**src/rtl/spi_led_pkg.sv**
```systemverilog
// Shared types and framing constants for the SPI LED frame path.
package spi_led_pkg;

  typedef enum logic [2:0] {
    ST_IDLE = 3'd0,
    ST_SYNC = 3'd1,
    ST_DATA = 3'd2,
    ST_CSUM = 3'd3,
    ST_STOP = 3'd4
  } state_t;

  localparam logic [7:0] SOF0 = 8'h55;
  localparam logic [7:0] SOF1 = 8'h5B;
  localparam logic [7:0] EOF  = 8'hAA;

endpackage

```
**src/rtl/frame_timeout_counter.sv**
```systemverilog
// Inter-byte watchdog: counts while enabled, clears on demand and flags the
// terminal count TIMEOUT_CYCLES-1.
module frame_timeout_counter #(
  parameter int TIMEOUT_CYCLES = 500000
) (
  input  logic clk,
  input  logic rst_n,
  input  logic clr,
  input  logic en,
  output logic tc
);

  localparam int CNT_W = $clog2(TIMEOUT_CYCLES + 1);
  localparam logic [CNT_W-1:0] TERM = CNT_W'(TIMEOUT_CYCLES - 1);

  logic [CNT_W-1:0] count;

  always_ff @(posedge clk) begin
    if (!rst_n) begin
      count <= '0;
    end else if (clr) begin
      count <= '0;
    end else if (en && count != TERM) begin
      count <= count + 1'b1;
    end
  end

  assign tc = en && (count == TERM);

endmodule

```
**src/rtl/spi_frame_parser.sv**
```systemverilog
// Frame parser: SOF 55 5B, LEDS*3 payload bytes, stop byte AA, then swap and a
// delayed start pulse. Optional XOR checksum byte enabled by SPI_FRAME_CHECKSUM_EN.
module spi_frame_parser
  import spi_led_pkg::*;
#(
  parameter int LEDS           = 30,
  parameter int ADDR_WIDTH     = $clog2(LEDS * 3),
  parameter int TIMEOUT_CYCLES = 500000,
  parameter int START_DELAY    = 2
) (
  input  logic                  i_clk50m,
  input  logic                  i_rst_n,
  input  logic [7:0]            i_rx_data,
  input  logic                  i_data_valid,
  input  logic                  i_cs,
  output logic                  o_wr_en,
  output logic [ADDR_WIDTH-1:0] o_wr_addr,
  output logic [7:0]            o_wr_data,
  output logic                  o_swap,
  output logic                  o_start,
  output logic                  o_frame_err,
  output logic [7:0]            o_err_count,
  output logic [2:0]            o_state
);

  localparam logic [ADDR_WIDTH-1:0] LAST_IDX = ADDR_WIDTH'(LEDS * 3 - 1);
  localparam int DLY_W = $clog2(START_DELAY + 1);

  state_t                state, state_n;
  logic [ADDR_WIDTH-1:0] idx, idx_n;
  logic                  err_n, swap_n, wr_n;
  logic                  cs_meta, cs_sync, cs_sync_d;
  logic                  cs_rise, abort;
  logic                  tmo_clr, tmo_en, tmo_tc;
  logic [DLY_W-1:0]      dly_cnt;
`ifdef SPI_FRAME_CHECKSUM_EN
  logic [7:0]            csum, csum_n;
`endif

  // Chip select idles high, so the synchroniser resets high to avoid a false edge.
  always_ff @(posedge i_clk50m) begin
    if (!i_rst_n) begin
      cs_meta   <= 1'b1;
      cs_sync   <= 1'b1;
      cs_sync_d <= 1'b1;
    end else begin
      cs_meta   <= i_cs;
      cs_sync   <= cs_meta;
      cs_sync_d <= cs_sync;
    end
  end

  assign cs_rise = cs_sync & ~cs_sync_d;
  assign abort   = cs_rise && (state inside {ST_DATA, ST_CSUM, ST_STOP});
  assign tmo_clr = i_data_valid || (state == ST_IDLE);
  assign tmo_en  = (state != ST_IDLE);

  frame_timeout_counter #(
    .TIMEOUT_CYCLES(TIMEOUT_CYCLES)
  ) u_timeout (
    .clk  (i_clk50m),
    .rst_n(i_rst_n),
    .clr  (tmo_clr),
    .en   (tmo_en),
    .tc   (tmo_tc)
  );

  // Priority: abort drops any coincident byte; a received byte beats the timeout.
  always_comb begin
    state_n = state;
    idx_n   = idx;
    err_n   = 1'b0;
    swap_n  = 1'b0;
    wr_n    = 1'b0;
`ifdef SPI_FRAME_CHECKSUM_EN
    csum_n  = csum;
`endif
    if (abort) begin
      state_n = ST_IDLE;
      err_n   = 1'b1;
    end else if (i_data_valid) begin
      case (state)
        ST_IDLE: if (i_rx_data == SOF0) state_n = ST_SYNC;
        ST_SYNC: begin
          if (i_rx_data == SOF1) begin
            state_n = ST_DATA;
            idx_n   = '0;
`ifdef SPI_FRAME_CHECKSUM_EN
            csum_n  = '0;
`endif
          end else if (i_rx_data != SOF0) begin
            state_n = ST_IDLE;
          end
        end
        ST_DATA: begin
          wr_n = 1'b1;
`ifdef SPI_FRAME_CHECKSUM_EN
          csum_n = csum ^ i_rx_data;
          if (idx == LAST_IDX) state_n = ST_CSUM;
`else
          if (idx == LAST_IDX) state_n = ST_STOP;
`endif
          else idx_n = idx + 1'b1;
        end
`ifdef SPI_FRAME_CHECKSUM_EN
        ST_CSUM: begin
          if (i_rx_data == csum) begin
            state_n = ST_STOP;
          end else begin
            state_n = ST_IDLE;
            err_n   = 1'b1;
          end
        end
`endif
        ST_STOP: begin
          state_n = ST_IDLE;
          if (i_rx_data == EOF) swap_n = 1'b1;
          else err_n = 1'b1;
        end
        default: state_n = ST_IDLE;
      endcase
    end else if (tmo_tc) begin
      state_n = ST_IDLE;
      err_n   = (state != ST_SYNC);
    end
  end

  always_ff @(posedge i_clk50m) begin
    if (!i_rst_n) begin
      state       <= ST_IDLE;
      idx         <= '0;
      o_wr_en     <= 1'b0;
      o_wr_addr   <= '0;
      o_wr_data   <= '0;
      o_swap      <= 1'b0;
      o_start     <= 1'b0;
      o_frame_err <= 1'b0;
      o_err_count <= '0;
      dly_cnt     <= '0;
`ifdef SPI_FRAME_CHECKSUM_EN
      csum        <= '0;
`endif
    end else begin
      state       <= state_n;
      idx         <= idx_n;
      o_wr_en     <= wr_n;
      o_swap      <= swap_n;
      o_frame_err <= err_n;
`ifdef SPI_FRAME_CHECKSUM_EN
      csum        <= csum_n;
`endif
      if (wr_n) begin
        o_wr_addr <= idx;
        o_wr_data <= i_rx_data;
      end
      if (err_n && o_err_count != 8'hFF) o_err_count <= o_err_count + 1'b1;
      // A new swap reloads the delay, so overlapping swaps yield a single start.
      if (swap_n) dly_cnt <= DLY_W'(START_DELAY);
      else if (dly_cnt != '0) dly_cnt <= dly_cnt - 1'b1;
      o_start <= (dly_cnt == DLY_W'(1)) && !swap_n;
    end
  end

  assign o_state = state;

endmodule

```
**config.mk**
```make
export PLATFORM = asap7
export DESIGN_NAME = spi_frame_parser
export DESIGN_NICKNAME = d
export VERILOG_FILES = /design/src/rtl/spi_led_pkg.sv /design/src/rtl/frame_timeout_counter.sv /design/src/rtl/spi_frame_parser.sv
export SDC_FILE = /design/constraint.sdc
export NUM_CORES = 1
export LEC_CHECK = 0
export ABC_CLOCK_PERIOD_IN_PS = 1262
export BUFFER_PORTS_ARGS = -buffer_cell BUFx2_ASAP7_75t_R
export CAP_MARGIN = 0
export CORE_ASPECT_RATIO = 0.8
export CORE_MARGIN = 0.75
export CORE_UTILIZATION = 40
export CORNER = WC
export DETAILED_ROUTE_END_ITERATION = 6
export GPL_ROUTABILITY_DRIVEN = 0
export PLACE_DENSITY = 0.67
export RECOVER_POWER = 25
export SYNTH_ARGS = -nofsm -noshare
export SYNTH_HDL_FRONTEND = slang
export SYNTH_SLANG_ARGS = --single-unit
```
**constraint.sdc**
```tcl
# times in ps, capacitances in fF
create_clock -name i_clk50m -period 1262 [get_ports i_clk50m]
set_input_delay 315.5 -clock i_clk50m [delete_from_list [all_inputs] [get_ports i_clk50m]]
set_output_delay 315.5 -clock i_clk50m [all_outputs]
set_load 1 [all_outputs]
```
==> flow_summary.toml, run 1 <==
[run_status]
status = "finished clean"

[clocking]
cts_sinks = 61
clkTransAtPathRegs_ps = 31
clock-root-buffer = "BUFx4"
postCtsResizedCells = 0
htree_num_levels = 3
postCtsSetupBuffers = 0
clk_latency_ps = 90
cts_tree = "built"
numCtsBuffers = 9
cts_buffer_depth = 2
hold_buffers = 0

[worst_setup_path]
r2r_cells = 6
startpoint_type = "input port"
critPathMaxFanout = 12
slowest_stage = "AOI211x1"
path_class = "in2reg"
worstPathRequired_ps = 1330
cpPeakStageDelay_ps = 124
cp.arrival_ps = 755
timing.rr.end = "idx[4]"
cp-end-kind = "flip-flop"
crit-reg2reg-launch = "o_state[0]"
crit_family = "simple AND/OR/NAND/NOR gates"
cp_num_buf_inv = 1
crit_path_cell_trace = "BUFx2 > NAND2x1 > OR4x1 > OR4x1 > AOI211x1 > AND5x1 > OA21x2"
crit_path_frequent_cell = "OR4x1"
worst-r2r-setup-slack_ps = 727

[cells_and_area]
fin_area_um2 = 47.6
nets = 382
antenna-diode-count = 0
post-route-util = 0.446
drive_gt1_frac = 0.296
syn2layout_area_growth_pct = 9.86
stdcell_count = 443

[place]
place_worst_setup_slack_ps = 482
placed_cells = 427
io_buffers = 41
hpwlAfterDp_um = 494
place_area_um2 = 45.8

[grt]
grt_overflow = 0
grt_use_total = 0.0641
grt_pass1_vias = 2713
grt_pass1_wl_um = 1160
grt_max_degree = 34

[min_path]
worstHoldEndpoint = "cs_sync"
min_path_cells = 1
hold_class = "reg2reg"
holdCritStartpoint = "cs_meta"

[power]
power_density_mw_per_mm2 = 1720
ir_worst_vdd_uv = 380
leakage_nw = 634

[sta]
hold_viol = 0
post-route-period-util = 0.544
finalClockSkew_ps = 6.31
fin_crit_ps = 687
fmax_ghz = 1.46
slew-limit-headroom = 0.220
finalSetupViolCount = 0
slew_viol_final = 0
worst_pin_slew_ps = 250
rsz0062_at_grt = "false"
fin_ws_ps = 575
setup_tns_ps = 0

[detailed_routing]
ant_nets = 0
wl_per_cell_um = 1.58
num_vias = 2906
drt_iter0_markers = 57
drc = 0
viasPerCell = 6.56
route.m4.wl_um = 40
wl_m2_um = 300
m3_length_um = 327
drt_pass1_iterations = 3
wl_um = 699

[die]
rows = 34
core_um2 = 107
die_h_um = 10.8
start_util = 0.406
die-width_um = 13.1
ioPinCount = 42
dieArea_um2 = 142

[flow_run]
maxCapViolCount = 0

[synth]
postSynthCellCount = 351
yosys-top-cells-area = "DFFHQNx1, NAND2x1, AND3x1, INVx1, OA211x2"
ys_ff_latch = 61
yosys_warnings = 1
mappedNetlistArea_um2 = 43.3
syn_nets = 363
seq_area_frac_synth = 0.411
syn_avg_cell_area_um2 = 0.123
yosysTopAreaCellShare = 0.411
synth_cell_types = 31
yosysTopAreaCell = "DFFHQNx1"
-- metrics by stage --
| stage | hold WS (ps) | power [mW] |
|---|---|---|
| CTS | 69.7 | 0.0827 |
| detailed placement | 68.9 | 0.0492 |
| finish | 69.3 | 0.0820 |
| global placement | 69.5 | 0.0492 |
| global route | 71.5 | 0.0843 |
| floorplan | 67.4 | 0.0484 |
-- power by group --
group	switching (mW)	internal (mW)	leakage (nW)
Combinational	0.00116	0.000631	449
Sequential	0.0000425	0.0450	155
Clock	0.0160	0.0185	30.2
Total	0.0173	0.0641	634
-- worst register-to-register path, delay by kind of cell, from the launching register on --
family | cells | stage delay (ps)
buf+inv | 1 | 47
flops | 1 | 120
compound gates | 3 | 197
simple gates | 2 | 151
-- sequential cells by signal, summed over array words and instances, names as in the netlist, 2 cells and up --
| register | flops |
|---|---|
| u_timeout.count | 19 |
| o_err_count | 8 |
| o_wr_data | 8 |
| idx | 7 |
| o_wr_addr | 7 |
| o_state | 3 |
| dly_cnt | 2 |
-- worst max path at each step --
stage / startpoint / endpoint / slack, ps / cells after the start
floorplan: i_rx_data[0] / idx[3] / 587 / 7
detailed placement: i_rx_data[0] / idx[4] / 482 / 7
CTS: i_rx_data[0] / idx[4] / 579 / 7
global route: i_rx_data[0] / idx[4] / 569 / 7
global placement: i_rx_data[0] / idx[6] / 488 / 7
finish: i_rx_data[0] / idx[4] / 575 / 7
-- cells in the final DEF, fill, tap and decap left out --
master / count
OR3x1: 16
XOR2x2: 2
AND3x1: 27
AND5x1: 4
XNOR2x1: 1
AOI211x1: 4
NOR2x1: 10
AO21x1: 9
DFFHQNx1: 61
INVx3: 2
AO221x1: 1
OR3x2: 1
AND2x2: 6
OAI21x1: 6
NAND2x1: 35
INVx2: 1
OR5x1: 2
INVx1: 53
OA31x2: 1
BUFx2: 42
BUFx4: 9
AND2x4: 1
OR4x1: 14
AOI21x1: 8
OR5x2: 1
BUFx4f: 2
AND4x1: 7
OR2x2: 10
NOR3x1: 4
AND3x2: 3
OAI22x1: 2
OA211x2: 18
OA21x2: 10
BUFx10: 2
-- cell usage after synthesis --
master,count
AND2x2,6
AND2x4,1
AND3x1,27
AND3x2,3
AND4x1,7
AND5x1,4
AO21x1,9
AO221x1,1
AOI211x1,4
AOI21x1,8
BUFx2,28
BUFx3,5
DFFHQNx1,61
INVx1,53
INVx2,1
NAND2x1,35
NOR2x1,10
NOR3x1,4
OA211x2,18
OA21x2,10
OA31x2,1
OAI21x1,6
OAI22x1,2
OR2x2,10
OR3x1,16
OR3x2,1
OR4x1,14
OR5x1,2
OR5x2,1
XNOR2x1,1
XOR2x2,2
-- routing by layer --
metal	global-route usage	part of all wire
M5	0.0217	0.043
M2	0.136	0.43
M4	0.0321	0.057
M6	0	0
M7	0	0
M3	0.123	0.47
-- cell type report --
cell class,count,area (um^2)
fillers,551,59.0
multi-input cells,203,20.7
flip-flops and latches,61,17.8
repair buffers,41,2.99
inverters,54,2.38
well taps,68,1.98
clock buffers,14,1.63
clock inverters,2,0.146
-- logic make-up after synthesis --
group	after synthesis	synth area share
buffers and inverters	87	0.112
XOR/XNOR	3	0.0114
AO/OA/AOI/OAI	59	0.159
flip-flops	61	0.411
AND/OR/NAND/NOR	141	0.306
No activity file was read; power rests on OpenSTA's default activity.
==> run 2: changes to the inputs <==
Settings changed: ABC_CLOCK_PERIOD_IN_PS 1262 to 686.
Clock period 1262 ps to 686 ps, I/O delays scaled along.
==> flow_summary.toml, run 2 (synthesized netlist as in run 1, its figures left out) <==
[die]
ioPinCount = 42
die-width_um = 13.1
rows = 34
start_util = 0.406
dieArea_um2 = 142
die_h_um = 10.8
core_um2 = 107

[sta]
slew_viol_final = 0
slew-limit-headroom = 0.324
worst_pin_slew_ps = 216
rsz0062_at_grt = "false"
fmax_ghz = 1.87
hold_viol = 0
setup_tns_ps = 0
finalClockSkew_ps = 6.62
finalSetupViolCount = 0
fin_crit_ps = 534
post-route-period-util = 0.778

[worst_setup_path]
cp-end-kind = "flip-flop"
worstPathRequired_ps = 756
critPathMaxFanout = 7
path_class = "reg2reg"
startpoint_type = "flip-flop"
cp.arrival_ps = 603

[cells_and_area]
regMostFlops = "u_timeout.count"
fin_area_um2 = 47.6
largest_reg_flops = 19
post-route-util = 0.447
drive_gt1_frac = 0.300
layout_commonest_cell = "DFFHQNx1"
top_regs = "u_timeout.count x19, o_err_count x8, o_wr_data x8"
antenna-diode-count = 0
nets = 385
mostFrequentLayoutCells = "DFFHQNx1, INVx1, BUFx2"
nFillCells = 572
syn2layout_area_growth_pct = 10.0

[clocking]
htree_num_levels = 3
cts_tree = "built"
numCtsBuffers = 9
postCtsSetupBuffers = 0
postCtsResizedCells = 0
clk_latency_ps = 91
clkTransAtPathRegs_ps = 33
clock-root-buffer = "BUFx4"
hold_buffers = 0
cts_buffer_depth = 2
cts_sinks = 61

[power]
power_mw = 0.146
ir_worst_vdd_uv = 805
leakage_nw = 636
power_density_mw_per_mm2 = 3080

[place]
io_buffers = 41
place_area_um2 = 46.0
hpwlAfterDp_um = 507

[detailed_routing]
wl_per_cell_um = 1.58
ant_nets = 0
drt_iter0_markers = 41
viasPerCell = 6.54
wl_um = 702
drc = 0
num_vias = 2912
drt_pass1_iterations = 4

[grt]
grt_overflow = 0
grt_max_degree = 31
grt_pass1_wl_um = 1160
grt_pass1_vias = 2714
grt_use_total = 0.0637

[run_status]
status = "finished clean"

[flow_run]
maxCapViolCount = 0

[min_path]
hold_class = "reg2reg"
-- run 2: layout make-up --
cell class / count / area [um^2] / area share
Sequential cell: 61 / 17.8 / 0.373
Clock buffer: 12 / 1.40 / 0.0294
Multi-Input combinational cell: 203 / 20.7 / 0.434
Clock inverter: 3 / 0.219 / 0.00459
Inverter: 54 / 2.38 / 0.0499
Timing Repair Buffer: 44 / 3.21 / 0.0673
Tap cell: 68 / 1.98 / 0.0416
-- run 2: path summary, 6_finish.rpt --
| path | startpoint | to | slack, ps | depth (start not counted) |
|---|---|---|---|---|
| worst min-delay path | cs_meta | cs_sync | 62 | 1 |
| worst max-delay path | u_timeout.count[1] | u_timeout.count[18] | 152 | 6 |
| worst min register to register | cs_meta | cs_sync | 62 | 1 |
| worst max register to register | u_timeout.count[1] | u_timeout.count[18] | 152 | 6 |
-- run 2: per-layer routing --
metal  global-route usage  part of all wire  up-vias  routed length, um
M5                 0.0214             0.033        0                 23
M3                  0.125              0.47      125                330
M7                      0                 0        -                  0
M1                      -                 -     1210                  -
M2                  0.138              0.43     1538                302
M6                      0                 0        0                  0
M4                 0.0263             0.066       39                 46
-- run 2: worst max-delay path: stages (launching register included) --
cell,delay [ps]
DFFHQNx1,106
OR5x1,82
OR5x2,102
OR3x2,78
OR5x1,90
XNOR2x1,25
AND2x4,31
-- run 2: power breakdown --
group,switching [mW],total [mW],internal (mW)
clock network,0.0292,0.0596,0.0304
registers,0.0000772,0.0830,0.0828
logic,0.00218,0.00389,0.00126
-- run 2: through the flow --
stage | std cells | hold slack (ps) | setup WS [ps]
finish | 445 | 62.3 | 152
global route | 445 | 65.9 | 140
CTS | 445 | 63.6 | 153
detailed placement | 430 | 68.6 | 98.7
global placement | 430 | 69.3 | 104
floorplan | 351 | 67.4 | 155
==> run 3: changes to the inputs <==
Settings changed: ABC_CLOCK_PERIOD_IN_PS 686 to 500.
Clock period 686 ps to 500 ps, I/O delays scaled along.
==> flow_summary.toml, run 3 (synthesized netlist as in run 1, its figures left out) <==
[power]
leakage_nw = 677
ir_worst_vdd_uv = 1260
power_density_mw_per_mm2 = 4190
power_mw = 0.207

[sta]
fin_crit_ps = 478
rsz0062_at_grt = "false"
post-route-period-util = 0.955
worst_pin_slew_ps = 123
slew-limit-headroom = 0.616
slew_viol_final = 0
hold_ws_ps = 62.2
finalSetupViolCount = 0
hold_viol = 0
finalClockSkew_ps = 6.61
fmax_ghz = 2.09

[worst_setup_path]
cpPeakStageDelay_ps = 85
slowest_stage = "DFFHQNx1"
crit-reg2reg-launch = "u_timeout.count[2]"
startpoint_type = "flip-flop"
critPathMaxFanout = 10
cp-end-kind = "flip-flop"
r2r_cells = 7
worst-r2r-setup-slack_ps = 22
cp.arrival_ps = 548
crit_path_cell_trace = "BUFx2 > OR4x1 > NOR2x1 > AND5x1 > OA31x2 > AO21x1 > AND3x1"
crit_path_end = "o_err_count[2]"
crit_path_start = "u_timeout.count[2]"
worstPathRequired_ps = 570
timing.rr.end = "o_err_count[2]"
path_class = "reg2reg"

[cells_and_area]
mostFrequentLayoutCells = "BUFx2, DFFHQNx1, INVx1"
drive_gt1_frac = 0.337
largest_reg_flops = 19
nets = 405
top_regs = "u_timeout.count x19, o_err_count x8, o_wr_data x8"
syn2layout_area_growth_pct = 14.1
antenna-diode-count = 0
post-route-util = 0.463
regMostFlops = "u_timeout.count"
layout_commonest_cell = "BUFx2"

[run_status]
status = "finished clean"

[die]
die_h_um = 10.8
rows = 34
start_util = 0.406
dieArea_um2 = 142
ioPinCount = 42
die-width_um = 13.1
core_um2 = 107

[grt]
grt_use_total = 0.0660
grt_max_degree = 22
grt_pass1_vias = 2724
grt_pass1_wl_um = 1190
grt_overflow = 0

[detailed_routing]
viasPerCell = 6.33
ant_nets = 0
wl_per_cell_um = 1.55
drt_pass1_iterations = 3
drt_iter0_markers = 45
wl_um = 724
drc = 0
num_vias = 2948

[clocking]
postCtsResizedCells = 0
htree_num_levels = 3
cts_sinks = 61
postCtsSetupBuffers = 0
cts_tree = "built"
hold_buffers = 0
cts_buffer_depth = 2
clkTransAtPathRegs_ps = 32
clk_latency_ps = 90
numCtsBuffers = 9
clock-root-buffer = "BUFx4"

[place]
io_buffers = 41
hpwlAfterDp_um = 539

[flow_run]
maxCapViolCount = 0

[min_path]
hold_class = "reg2reg"
## run 3: cell count changes in the layout (fill, tap and decap cells not counted)
cell / previous run / this run
BUFx6f: 0 / 2
INVx3: 3 / 2
BUFx4f: 0 / 2
BUFx2: 45 / 63
## run 3: stage by stage
step / worst slack [ps] / instance area, um^2 / TNS (ps) / instances
floorplan: -0.956 / 43.3 / -0.956 / 351
global placement: 8.29 / 47.6 / 0 / 450
detailed placement: 5.69 / 47.6 / 0 / 450
CTS: 24.4 / 49.4 / 0 / 466
global route: 10.1 / 49.4 / 0 / 466
finish: 22.4 / 49.4 / 0 / 466
## run 3: worst min-delay path by stage
stage / to / cells after the start / from
2_1_floorplan: cs_sync / 1 / cs_meta
3_3_place_gp: cs_sync / 1 / cs_meta
3_5_place_dp: cs_sync / 1 / cs_meta
4_1_cts: cs_sync / 1 / cs_meta
5_1_grt: cs_meta / 2 / i_cs
6_report: cs_sync / 1 / cs_meta
## run 3: metal layers
layer / wire length, um / global-route usage / part of all wire / up-vias
M1: - / - / - / 1251
M5: 27 / 0.0214 / 0.037 / 0
M6: 0 / 0 / 0 / 0
M2: 310 / 0.146 / 0.43 / 1534
M4: 50 / 0.0285 / 0.069 / 39
M3: 337 / 0.127 / 0.47 / 124
M7: 0 / 0 / 0 / -
## run 3: final cells by class
type / count / area (um^2)
tap: 68 / 1.98
fill: 567 / 57.2
inverter: 54 / 2.38
multi-input combinational: 203 / 20.7
timing repair buffer: 64 / 4.81
clock inverter: 2 / 0.146
sequential: 61 / 17.8
clock buffer: 14 / 1.63
## run 3: worst max-delay path: cells and delay by family (launching register included)
| kind | cells | cell delay (ps) |
|---|---|---|
| DFF | 1 | 85 |
| and+or+nand+nor | 4 | 209 |
| AOI/OAI and AO/OA | 2 | 119 |
| buffers and inverters | 1 | 44 |
## run 3: report_power, final
group          leakage [nW]  internal, mW  switching [mW]
clock                  30.2        0.0467          0.0408
combinational           492       0.00184         0.00309
sequential              155         0.114        0.000103
total                   677         0.162          0.0440
